$ cat config.mk
export PLATFORM = asap7
export DESIGN_NAME = binary_to_bcd_seq
export DESIGN_NICKNAME = d
export VERILOG_FILES = /design/src/rtl/bcd_pkg.sv /design/src/rtl/bcd_dabble_digit.sv /design/src/rtl/binary_to_bcd_seq.sv
export SDC_FILE = /design/constraint.sdc
export NUM_CORES = 1
export LEC_CHECK = 0
export ABC_AREA = 1
export BUFFER_PORTS_ARGS = -buffer_cell BUFx2_ASAP7_75t_R
export CAP_MARGIN = 0
export CORE_UTILIZATION = 45
export CORNER = BC
export CTS_CLUSTER_DIAMETER = 25
export DETAILED_ROUTE_END_ITERATION = 10
export GPL_TIMING_DRIVEN = 0
export HOLD_SLACK_MARGIN = 10.0
export PLACE_DENSITY = 0.65
export SLEW_MARGIN = 40
export SYNTH_ARGS = -nofsm -noshare
export SYNTH_HDL_FRONTEND = slang
export SYNTH_HIERARCHICAL = 1
export SYNTH_MINIMUM_KEEP_SIZE = 0
export SYNTH_SLANG_ARGS = --single-unit
$ cat constraint.sdc
# times in ps, capacitances in fF
create_clock -name clk -period 210 [get_ports clk]
set_clock_uncertainty 15 [all_clocks]
set_input_delay 42 -clock clk [delete_from_list [all_inputs] [get_ports clk]]
set_output_delay 42 -clock clk [all_outputs]
set_load 0.5 [all_outputs]
$ cat src/rtl/bcd_pkg.sv
// Shared types and helpers for the sequential binary-to-BCD converter.
package bcd_pkg;

  typedef enum logic [1:0] {
    ST_IDLE  = 2'd0,
    ST_SHIFT = 2'd1,
    ST_DONE  = 2'd2
  } state_e;

  // Decimal digits needed to represent the largest value of an unsigned bin_w-bit number.
  function automatic int min_bcd_digits(input int bin_w);
    logic [63:0] v;
    int          n;
    v = (64'd1 << bin_w) - 64'd1;
    n = 1;
    for (int i = 0; i < 20; i++) begin
      if (v > 64'd9) begin
        v = v / 64'd10;
        n = n + 1;
      end
    end
    return n;
  endfunction

endpackage

$ cat src/rtl/bcd_dabble_digit.sv
// Double-dabble correction for one BCD digit: adds 3 when the digit exceeds 4.
// Purely combinational, zero latency, no flow control.
module bcd_dabble_digit (
  input  logic [3:0] digit_i,
  output logic [3:0] digit_o
);

  assign digit_o = (digit_i > 4'd4) ? (digit_i + 4'd3) : digit_i;

endmodule

$ cat src/rtl/binary_to_bcd_seq.sv
// Sequential double-dabble converter: one bit per cycle, result valid BIN_W cycles after accept.
// Accepts only in IDLE; a finished result is held in DONE until out_ready.
module binary_to_bcd_seq
  import bcd_pkg::*;
#(
  parameter int BIN_W      = 13,
  parameter int BCD_DIGITS = 4
) (
  input  logic                    clk,
  input  logic                    rst_n,
  input  logic                    in_valid,
  output logic                    in_ready,
  input  logic [BIN_W-1:0]        binary_in,
  output logic                    out_valid,
  input  logic                    out_ready,
  output logic [4*BCD_DIGITS-1:0] BCD_out,
  output logic                    busy
);

  localparam int CNT_W = $clog2(BIN_W + 1);
  localparam int BCD_W = 4 * BCD_DIGITS;
  localparam int SCR_W = BIN_W + BCD_W;

  if (BIN_W < 4 || BIN_W > 32) begin : g_bin_w_chk
    $error("binary_to_bcd_seq: BIN_W must be in 4..32");
  end
  if (BCD_DIGITS < min_bcd_digits(BIN_W)) begin : g_digits_chk
    $error("binary_to_bcd_seq: BCD_DIGITS too small for BIN_W");
  end

  state_e             state_q, state_d;
  logic [CNT_W-1:0]   cnt_q, cnt_d;
  logic [SCR_W-1:0]   scr_q, scr_d;
  logic [BCD_W-1:0]   bcd_q, bcd_d;
  logic [BCD_W-1:0]   bcd_adj;
  logic [SCR_W-1:0]   scr_shift;

  // Every digit is corrected from its pre-correction value; no carry between digits.
  for (genvar d = 0; d < BCD_DIGITS; d++) begin : g_digit
    bcd_dabble_digit u_digit (
      .digit_i (scr_q[BIN_W+4*d +: 4]),
      .digit_o (bcd_adj[4*d +: 4])
    );
  end

  assign scr_shift = {bcd_adj, scr_q[BIN_W-1:0]} << 1;

  always_comb begin
    state_d = state_q;
    cnt_d   = cnt_q;
    scr_d   = scr_q;
    bcd_d   = bcd_q;
    case (state_q)
      ST_IDLE: begin
        if (in_valid) begin
          scr_d   = {{BCD_W{1'b0}}, binary_in};
          cnt_d   = CNT_W'(BIN_W);
          state_d = ST_SHIFT;
        end
      end
      ST_SHIFT: begin
        scr_d = scr_shift;
        cnt_d = cnt_q - CNT_W'(1);
        // Final shift: publish the BCD field on the same edge.
        if (cnt_q == CNT_W'(1)) begin
          bcd_d   = scr_shift[SCR_W-1 -: BCD_W];
          state_d = ST_DONE;
        end
      end
      ST_DONE: begin
        if (out_ready) begin
          state_d = ST_IDLE;
        end
      end
      default: state_d = ST_IDLE;
    endcase
  end

  always_ff @(posedge clk or negedge rst_n) begin
    if (!rst_n) begin
      state_q <= ST_IDLE;
      cnt_q   <= '0;
      scr_q   <= '0;
      bcd_q   <= '0;
    end else begin
      state_q <= state_d;
      cnt_q   <= cnt_d;
      scr_q   <= scr_d;
      bcd_q   <= bcd_d;
    end
  end

  assign in_ready  = (state_q == ST_IDLE);
  assign out_valid = (state_q == ST_DONE);
  assign busy      = (state_q == ST_SHIFT);
  assign BCD_out   = bcd_q;

endmodule
# --- After elaboration in Yosys (flattened, before gate mapping) ---
# Index checks and enable logic that the tools add are counted.
word_totals:
  regBits: 51
  inputBits: 17
  output_inout_bits: 19
  wordCells: 36
classes:
  n_addsub: 5
  order_cmp: 4
  eq_ne: 6
  muxes: 12
  reduce_logical: 5
ops:
  columns: ["operator", "count"]
  rows:
  - ["one-hot mux 29 bit (2 select lines)", 1]
  - ["two-way mux 29 bit", 1]
  - ["greater-than comparator 4 x 3 -> 1 bit, second input constant", 4]
  - ["two-way mux 4 bit", 4]
  - ["adder 4 x 2 -> 4 bit, second input constant", 3]
  - ["one-hot mux 4 bit (2 select lines)", 1]
  - ["two-way mux 2 bit", 3]
  - ["one-hot mux 2 bit (3 select lines)", 1]
  - ["== test 4 x 1 -> 1 bit, second input constant", 1]
  - ["!= test 2 x 1 -> 1 bit, second input constant", 2]
  - ["AND reduction 2 bit", 2]
  - ["subtractor 4 x 1 -> 4 bit, second input constant", 1]
  - ["adder 3 x 2 -> 3 bit, second input constant", 1]
  - ["two-way mux 3 bit", 1]
  - ["AND reduction 3 bit", 1]
  - ["== test 2 x 1 -> 1 bit, second input constant", 1]
  - ["== test 2 bit, second input constant", 1]
  - ["logical NOT 2 bit", 1]
  - ["!= test 2 bit, second input constant", 1]
  - ["nonzero test 2 bit", 1]

# --- Longest topological paths before layout ---
# Gate-level depths: netlist of the first run.
depth:
  depth_word: 3
  mapped_depth: 7
  depth_no_buf: 6

# --- Cells and area by module ---
# Netlist of the first run, hierarchy kept.
modules_own_cells:
  columns: ["mod", "instances", "cells_per_inst", "area_per_inst_um2", "seq_area_each_um2"]
  rows:
  - ["binary_to_bcd_seq", 1, 291, 42.661, 19.333]
  - ["bcd_dabble_digit", 4, 16, 1.764, 0.000]

# --- Least setup slack after synthesis of the first run ---
# OpenSTA, ideal clock, no wires.
synth_path:
  kind: "register to register"
  start: "register state_q[0]"
  end: "register bcd_q[12] (netlist: BCD_out[12])"
  setup_ps: 14.9
  arrival_time_ps: 137.9
  required_ps: 180.1
  path_slack_ps: 42.2
  path_stages_with_launch: 6
  n_path_buf: 1
  period_less_slack_ps: 167.8
  path_cell_list: "DFFASRHQNx1 -> INVx2 -> NAND2x2 -> BUFx3 -> OAI21x1 -> NAND2x2"
synth_via:
  elab_chain_len: 2
synth_rtl:
  columns: ["element", "line", "source"]
  rows:
  - ["start, declared", "binary_to_bcd_seq.sv:31", "state_e state_q, state_d;"]
  - ["start signal, assigned", "binary_to_bcd_seq.sv:86", "state_q <= state_d;"]
  - ["== test 2 x 1 -> 1 bit", "binary_to_bcd_seq.sv:53", "case (state_q)"]
  - ["AND reduction 2 bit (no line)", null, null]
  - ["end signal, assigned", "binary_to_bcd_seq.sv:84", "bcd_q <= '0;"]
  - ["end signal, assigned", "binary_to_bcd_seq.sv:89", "bcd_q <= bcd_d;"]
  - ["end, declared", "binary_to_bcd_seq.sv:34", "logic [BCD_W-1:0] bcd_q, bcd_d;"]
# No other way between the ends.
# A chain may end at the register's enable or synchronous reset.

# --- Final worst setup path of the first run ---
layout_path:
  start: "register state_q[0]"
  end: "output port out_valid"
layout_via:
  elab_chain_len: 1
layout_rtl:
  columns: ["element", "line", "source"]
  rows:
  - ["== test 2 bit", "binary_to_bcd_seq.sv:94", "assign out_valid = (state_q == ST_DONE);"]
  - ["end, declared", "binary_to_bcd_seq.sv:14", "output logic out_valid,"]
# No other way between the ends.

==> impl_metrics.toml, run 1 <==
[global_route]
grt_pass1_wl_um = 1380
grt_start_max_net_pins = 52
grt.total_usage_pct = 6.90
grt.overflow.total = 0
grt_pass1_vias = 3029

[worst_setup_path]
ff2ff_setup_slack_ps = 17
cp_slowest_stage_delay_ps = 61
cp-end-kind = "output port"
cp-start-kind = "flip-flop"
cp.arrival_ps = 156
path_cells = "INVx2 > BUFx6f > NOR2x1 > BUFx3"
reg2regPathDepth = 6
rr_startpoint = "state_q[0]"
crit_slowest_cell = "DFFASRHQNx1"
crit_type = "flip-flop to output port"
rr_endpoint = "BCD_out[11]"
crit_fanout = 7
critPathRequiredTime_ps = 153

[final_layout]
area_growth_syn_to_layout_pct = 18.9
drive_above_1_share_pct = 26.0
antenna_cells = 0
nets = 482
final_util_pct = 55.1
nFillCells = 590

[clock_tree]
numClockSinks = 51
cts_tree = "done"
cts-buffers-inserted = 5
clk_path_buf_depth = 2
path_clk_slew_ps = 32
h-tree-depth = 2
cts-root-buf = "BUFx2"
insertion_delay_ps = 42

[floorplanning]
start_util_pct = 46.3
die_w_um = 12.5
dieArea_um2 = 156
num_io_pins = 36
num_rows = 38
die_h_um = 12.5
core_region_area_um2 = 107

[routing]
drc = 0
viasPerCell = 5.76
routedWlPerCell_um = 1.49
wirelength_um = 808
final_antenna_net_count = 0
drtPass1Iterations = 3
drt_iter0_drc = 55
via_count = 3122

[logic_synthesis]
synth_area_um2 = 49.5
synth.avg_cell_area_um2 = 0.140
netlist_instances = 354
yosys_warnings = 36

[sta]
setup_ws_ps = -2.64
whs_ps = 14.6
fmax_mhz = 4700
setup_tns_ps = -4.47
slew_headroom_pct = 45.9
hold_viol = 0
rsz0062_at_grt = "true"
setup-violations-final = 2
period_minus_slack_ps = 213
slew_viol_final = 0
timing.final.crit_share_pct = 101
worst_slew_pin_slew_ps = 173

[worst_hold_path]
hold_path_class = "primary input to asynchronous set/reset pin"

[pwr]
vdd_drop_max_v = 0.0156
total_power_mw = 2.66
total_leakage_power_nw = 28.6
power.density_nw_per_um2 = 45100

[outcome]
outcome = "finished, violations left"
violations = "negative setup slack"

[run]
cap_violations = 0

[placed_design]
dp_hpwl_um = 580
dp_slack_ps = 24.1
place.port_buffers = 35
gp_congestion = 0.523
## what timing repair did
item / CTS / global route
hold endpoints to repair: 14 / 0
setup endpoints to repair: 2 / 2
hold buffers: 15 / 0
resized for setup: 5 / 2
setup buffers: 4 / 1
## critical path, delay by kind of cell, from the launching register on
| family | cells | cell delay [ps] |
|---|---|---|
| flip-flops | 1 | 61 |
| AND/OR/NAND/NOR | 1 | 8 |
| buffers and inverters | 3 | 43 |
## through the flow
stage / cell area (um^2) / cells
after floorplan: 51.7 / 404
after global routing: 58.9 / 542
final: 58.9 / 542
after global placement: 56.5 / 515
after detailed placement: 56.5 / 515
after CTS: 58.7 / 541
## cell type report
class	instances	area, um^2	share of cell area, %
plain buffers	20	3.02	5.12
tie cells	51	2.23	3.79
flip-flops and latches	51	19.3	32.8
multi-input cells	200	23.4	39.8
well taps	76	2.22	3.76
repair buffers	55	4.11	6.98
clock buffers	8	0.787	1.34
inverters	81	3.76	6.39
## state kept, by name (all words and copies together), names as in the netlist
register and flops:
scr_q 29, state_q 2, cnt_q 4, BCD_out 16
## report_power, final
part,internal (mW),switching (mW)
clock network,0.0815,0.114
logic,0.689,1.06
registers,0.605,0.112
total,1.38,1.28
## how the worst max path moves through the flow
| stage | from | end | slack, ps | depth (start not counted) |
|---|---|---|---|---|
| 3_3_place_gp | state_q[0] | out_valid | 24 | 4 |
| 3_5_place_dp | state_q[0] | out_valid | 24 | 4 |
| 6_report | state_q[0] | out_valid | -3 | 4 |
| 2_1_floorplan | state_q[0] | BCD_out[12] | 42 | 5 |
| 5_1_grt | state_q[0] | out_valid | -12 | 4 |
| 4_1_cts | state_q[0] | out_valid | -5 | 4 |
## layer usage
| layer | routed length, um | global-route usage, % | up-vias |
|---|---|---|---|
| M1 | - | - | 1259 |
| M2 | 333 | 16.0 | 1742 |
| M3 | 400 | 13.8 | 100 |
| M4 | 48 | 1.99 | 21 |
| M5 | 24 | 2.00 | 0 |
| M6 | 0 | 0 | 0 |
| M7 | 0 | 0 | - |
## layout by cell type (no fill, tap or decap), types with 10 or more instances in the layout
cell         instances
TIEHIx1             51
BUFx2               55
INVx1               75
NAND3x1             17
OAI22x1             16
NAND2x1             48
BUFx6f              10
DFFASRHQNx1         51
AOI21x1             10
AO21x1              15
NAND2x2             16
BUFx3               12
OAI21x1             42
Note: power is estimated with default switching activity, not from simulation.
==> inputs of run 2 (changes only) <==
ABC_AREA = 0   (was 1)
PLACE_DENSITY = 0.66   (was 0.65)
SETUP_SLACK_MARGIN = 30.0   (was unset)
==> run 2 against run 1 <==
The run still ends with negative setup slack unresolved. Synthesized area is 19% lower. Non-clock buffer count rose by 19. Largest cell class is now flip-flops and latches. Largest power group unchanged. Maximum frequency down 3.1%. Utilization grew 5.3 points. Sequential power is 11% lower. Clock power rose by 2%.
==> impl_metrics.toml, run 2 <==
[routing]
drc = 0
wl_m4_um = 57
wl_m2_um = 299
drtPass1Iterations = 4
wl_m3_um = 392
final_antenna_net_count = 0
viasPerCell = 6.20
via_count = 2993
wirelength_um = 777
routedWlPerCell_um = 1.61
drt_iter0_drc = 106
top_layer = "M5"

[final_layout]
design_area_um2 = 52.1
area_growth_syn_to_layout_pct = 30.1
largest_register_ffs = 29
final_util_pct = 60.4
nFillCells = 468
largest-register = "scr_q"
layout_commonest_cell = "BUFx2"
nets = 431
final_cell_mix = "BUFx2 (58), INVx1 (52), DFFASRHQNx1 (51), TIEHIx1 (51), BUFx3 (22)"
drive_above_1_share_pct = 39.5
antenna_cells = 0
fin_cells = 483

[floorplanning]
core_region_area_um2 = 86.3
die_h_um = 11.4
num_rows = 34
num_io_pins = 36
die_w_um = 11.4
dieArea_um2 = 131
start_util_pct = 46.4

[pwr]
p_sw_share_pct = 37.4
power.density_nw_per_um2 = 38800
clockPowerShare_pct = 9.8
p_switching_mw = 0.757
pwr-share-seq_pct = 31.5
total_leakage_power_nw = 27.7
total_power_mw = 2.02
internal_power_mw = 1.27
pwr-share-comb_pct = 58.7
vdd_drop_max_v = 0.00904

[global_route]
grt_pass1_vias = 2776
grt.total_usage_pct = 7.08
grt.overflow.total = 0
grt_pass1_wl_um = 1240
grt_start_max_net_pins = 52

[placed_design]
place.port_buffers = 35
dpl_cell_area_um2 = 46.8
dp_hpwl_um = 519
gp_congestion = 0.533
dp.cells = 434

[worst_setup_path]
cp-start-kind = "flip-flop"
critPathRequiredTime_ps = 153
cp-end-kind = "output port"
cp.arrival_ps = 162
crit_fanout = 8
crit_type = "flip-flop to output port"

[sta]
timing.final.crit_share_pct = 104
rsz0062_at_grt = "true"
hold_viol = 0
whs_ps = 8.11
worst_slew_pin_slew_ps = 170
fmax_mhz = 4560
slew_viol_final = 0
setup-violations-final = 3
slew_headroom_pct = 46.8
setup_ws_ps = -9.43
period_minus_slack_ps = 219

[outcome]
outcome = "finished, violations left"
violations = "negative setup slack"

[run]
cap_violations = 0

[logic_synthesis]
yosys_warnings = 36
synth_area_um2 = 40.0
netlist_instances = 281
synth.avg_cell_area_um2 = 0.142

[clock_tree]
cts_tree = "done"
h-tree-depth = 2
clk_path_buf_depth = 2
cts-root-buf = "BUFx2"
path_clk_slew_ps = 36
cts-buffers-inserted = 5
numClockSinks = 51
insertion_delay_ps = 43

[worst_hold_path]
hold_path_class = "primary input to asynchronous set/reset pin"
-- run 2: what timing repair did --
item                                   in CTS  in global routing
endpoints found under the hold margin      14                  0
setup endpoints to repair                  36                 39
gates cloned                                2                  2
hold buffers                               17                  0
resized for setup                          23                 15
setup buffers                              13                  7
pin swaps                                   2                 24
-- run 2: cell type report --
type,instances,area (um^2),area share [%]
Inverter,61,2.86,5.49
Multi-Input combinational cell,150,16.2,31.0
Sequential cell,51,19.3,37.1
Tap cell,68,1.98,3.81
Clock buffer,6,0.598,1.15
Clock inverter,2,0.175,0.336
Buffer,18,2.43,4.68
Tie cell,51,2.23,4.28
Timing Repair Buffer,76,6.30,12.1
-- run 2: layer usage --
layer | vias to the layer above | GRT usage, %
M6 | 0 | 0
M2 | 1643 | 16.5
M3 | 151 | 14.5
M4 | 31 | 1.65
M5 | 0 | 2.02
M7 | - | 0
M1 | 1168 | -
-- run 2: final timing paths --
kind                            start         to  slack [ps]  depth (start not counted)
max in group asynchronous       rst_n  scr_q[10]         135                          1
hold reg to reg              scr_q[4]   scr_q[4]          24                          1
setup reg to reg           state_q[0]  scr_q[10]          10                          8
hold / removal                  rst_n   scr_q[7]           8                          1
setup / recovery           state_q[1]       busy          -9                          5
min in group clk             in_valid   scr_q[0]          13                          3
-- run 2: critical path: stages, from the launching register on --
cell         delay (ps)
DFFASRHQNx1          52
BUFx3                21
NAND2x2               9
INVx2                 7
BUFx6f               15
BUFx6f               12
-- run 2: metrics by stage --
step	TNS, ps	setup slack, ps
floorplan	0	30.4
global placement	0	16.6
detailed placement	0	16.3
CTS	-27.0	-12.3
global route	-30.9	-14.0
finish	-17.7	-9.43
-- run 2: power groups by stage --
stage          Combinational [mW]  Sequential (mW)  Clock (mW)
4_1_cts                      1.13            0.637       0.201
2_1_floorplan               0.880            0.647           0
6_report                     1.19            0.637       0.199
3_5_place_dp                 1.03            0.656           0
3_3_place_gp                 1.01            0.655           0
5_1_grt                      1.24            0.645       0.211
==> inputs of run 3 (changes only) <==
HOLD_SLACK_MARGIN = 2.0   (was 10.0)
SYNTH_HIERARCHICAL = unset   (was 1)
SYNTH_MINIMUM_KEEP_SIZE = unset   (was 0)
==> run 3 against run 2 <==
The run still ends with negative setup slack unresolved. Largest power group unchanged. Register-to-register slack got worse by 13 ps. Wire length grew 3.5%. First-iteration DRC count is 49% lower. Synthesized area down 1.8%. Total power rose by 18%. Synthesized cell count is 6.8% lower. Utilization rose by 1.2 points. Design area grew 0.76%.
==> impl_metrics.toml, run 3 <==
[outcome]
outcome = "finished, violations left"
violations = "negative setup slack"

[worst_setup_path]
crit_type = "flip-flop to flip-flop"
cp-start-kind = "flip-flop"
cp-end-kind = "flip-flop"
rr_startpoint = "state_q[0]"
crit_fanout = 6
reg2regPathDepth = 8
ff2ff_setup_slack_ps = -3
cp.arrival_ps = 226
rr_endpoint = "scr_q[7]"
critPathRequiredTime_ps = 223

[final_layout]
nFillCells = 466
largest_register_ffs = 29
antenna_cells = 0
drive_above_1_share_pct = 37.4
final_cell_mix = "DFFASRHQNx1 (51), TIEHIx1 (51), BUFx2 (45)"
area_growth_syn_to_layout_pct = 33.5
nets = 412
largest-register = "scr_q"
fin_cells = 464

[global_route]
grt.overflow.total = 0
grt_start_max_net_pins = 52
grt_pass1_wl_um = 1240
grt_pass1_vias = 2642
grt.total_usage_pct = 7.72

[clock_tree]
cts_tree = "done"
clk_path_buf_depth = 2
cts-buffers-inserted = 5
insertion_delay_ps = 43
path_clk_slew_ps = 35
h-tree-depth = 2
numClockSinks = 51
cts-root-buf = "BUFx2"

[pwr]
p_sw_share_pct = 38.1
pwr-share-seq_pct = 31.1
pwr-share-comb_pct = 60.2
internal_power_mw = 1.48
p_switching_mw = 0.911
total_leakage_power_nw = 29.8
vdd_drop_max_v = 0.0109
power.density_nw_per_um2 = 45600
clockPowerShare_pct = 8.7

[placed_design]
place.port_buffers = 35
gp_congestion = 0.525
dp.cells = 415
dp_hpwl_um = 504

[sta]
slew_headroom_pct = 47.4
worst_slew_pin_slew_ps = 168
rsz0062_at_grt = "true"
setup_ws_ps = -2.83
period_minus_slack_ps = 213
whs_ps = 6.07
timing.final.crit_share_pct = 101
slew_viol_final = 0
setup-violations-final = 4
hold_viol = 0
fmax_mhz = 4700

[logic_synthesis]
synth_compound_area_share_pct = 25.8
synth_area_um2 = 39.3
netlist_instances = 262
ys.flop_type = "DFFASRHQNx1"
synthDistinctLibCells = 32
netlist_top_cells_count = "DFFASRHQNx1 (51), INVx1 (40), OR3x1 (20), AOI21x1 (18)"
synth_top_area_share_pct = 49.2
synth_most_common_cell = "DFFASRHQNx1"
synth_comb_area_leader = "compound AO/OA/AOI/OAI gates"
ys_seq_area_share_pct = 49.2
ys_async_sr_fraction_pct = 100
synth_area_leaders = "DFFASRHQNx1 (49%), AOI21x1 (5.3%), OA211x2 (4.7%), OAI21x1 (4.7%), INVx1 (4.5%)"
ys_seq_elements = 51
synth.avg_cell_area_um2 = 0.150
yosys_warnings = 1
synth_largest_area_cell = "DFFASRHQNx1"
synthXorXnorAreaFrac_pct = 1.22
synth-simple-area-share_pct = 14.3
synth_fa_ha_area_share_pct = 0

[run]
cap_violations = 0

[routing]
drtPass1Iterations = 4
viasPerCell = 6.28
drc = 0
drt_iter0_drc = 54
via_count = 2916
routedWlPerCell_um = 1.73
final_antenna_net_count = 0
wirelength_um = 804

[worst_hold_path]
hold_depth = 3
hold_path_class = "primary input to flip-flop"
min_to = "scr_q[0]"
holdCritStartpoint = "binary_in[0]"

[floorplanning]
core_region_area_um2 = 85.3
die_w_um = 11.3
start_util_pct = 46.1
num_rows = 34
dieArea_um2 = 129
num_io_pins = 36
die_h_um = 11.3
## run 3: worst max-delay path by stage
| stage | startpoint | to | depth (start not counted) |
|---|---|---|---|
| floorplan | cnt_q[2] | BCD_out[5] | 5 |
| global placement | cnt_q[2] | BCD_out[5] | 5 |
| detailed placement | cnt_q[2] | BCD_out[9] | 5 |
| finish | state_q[0] | scr_q[7] | 8 |
| CTS | state_q[0] | busy | 6 |
| global route | state_q[0] | busy | 6 |
## run 3: routing by layer
layer | wire [um] | share of wire [%] | track usage [%]
M2 | 289 | 36 | 17.7
M3 | 403 | 50 | 15.9
M4 | 87 | 11 | 2.09
M5 | 23 | 2.9 | 2.00
M6 | 0 | 0 | 0
M7 | 0 | 0 | 0
## run 3: logic make-up (layout without fill, tap and decap cells)
| family | after synthesis | count (layout) |
|---|---|---|
| compound gates | 88 | 88 |
| simple gates | 60 | 60 |
| other cells | 1 | 51 |
| flops | 51 | 51 |
| xor+xnor | 3 | 3 |
| buf+inv | 59 | 143 |
## run 3: layout make-up
| cell class | instances | area, um^2 | share of cell area, % |
|---|---|---|---|
| sequential | 51 | 19.3 | 36.9 |
| timing repair buffer | 76 | 7.26 | 13.8 |
| multi-input combinational | 151 | 16.6 | 31.6 |
| buffer | 16 | 2.19 | 4.17 |
| clock buffer | 7 | 0.773 | 1.47 |
| clock inverter | 1 | 0.0729 | 0.139 |
| tap | 68 | 1.98 | 3.78 |
| tie | 51 | 2.23 | 4.25 |
| inverter | 43 | 2.04 | 3.89 |
## run 3: power groups by stage
stage                     registers (mW)  clock network [mW]  logic [mW]
after floorplan                    0.738                   0       0.999
after global placement             0.752                   0        1.16
after detailed placement           0.755                   0        1.17
after CTS                          0.742               0.212        1.32
after global routing               0.754               0.221        1.50
final                              0.743               0.209        1.44
## run 3: timing repair
action,in CTS,in global routing
pin swaps,9,11
setup buffers,21,12
hold buffers,3,0
cloned,1,4
endpoints found under the setup margin,40,50
resized for setup,29,20
endpoints found under the hold margin,2,0
## run 3: metrics by stage
| stage | util, % | setup slack [ps] | total power [mW] | instance area, um^2 | TNS (ps) |
|---|---|---|---|---|---|
| final | 61.5 | -2.83 | 2.39 | 52.5 | -7.36 |
| after detailed placement | 54.0 | 19.7 | 1.92 | 46.0 | 0 |
| after CTS | 58.8 | -3.53 | 2.28 | 50.2 | -3.53 |
| after global routing | 61.5 | -8.08 | 2.47 | 52.5 | -30.4 |
| after floorplan | - | 30.4 | 1.74 | 41.5 | 0 |
| after global placement | 54.0 | 19.4 | 1.91 | 46.0 | 0 |
## run 3: worst max-delay path, stage by stage (launching register included)
cell,delay [ps]
DFFASRHQNx1,47
BUFx6f,18
INVx6,6
BUFx3,14
BUFx12f,13
OA21x2,24
BUFx6f,19
OA211x2,29
AOI21x1,10
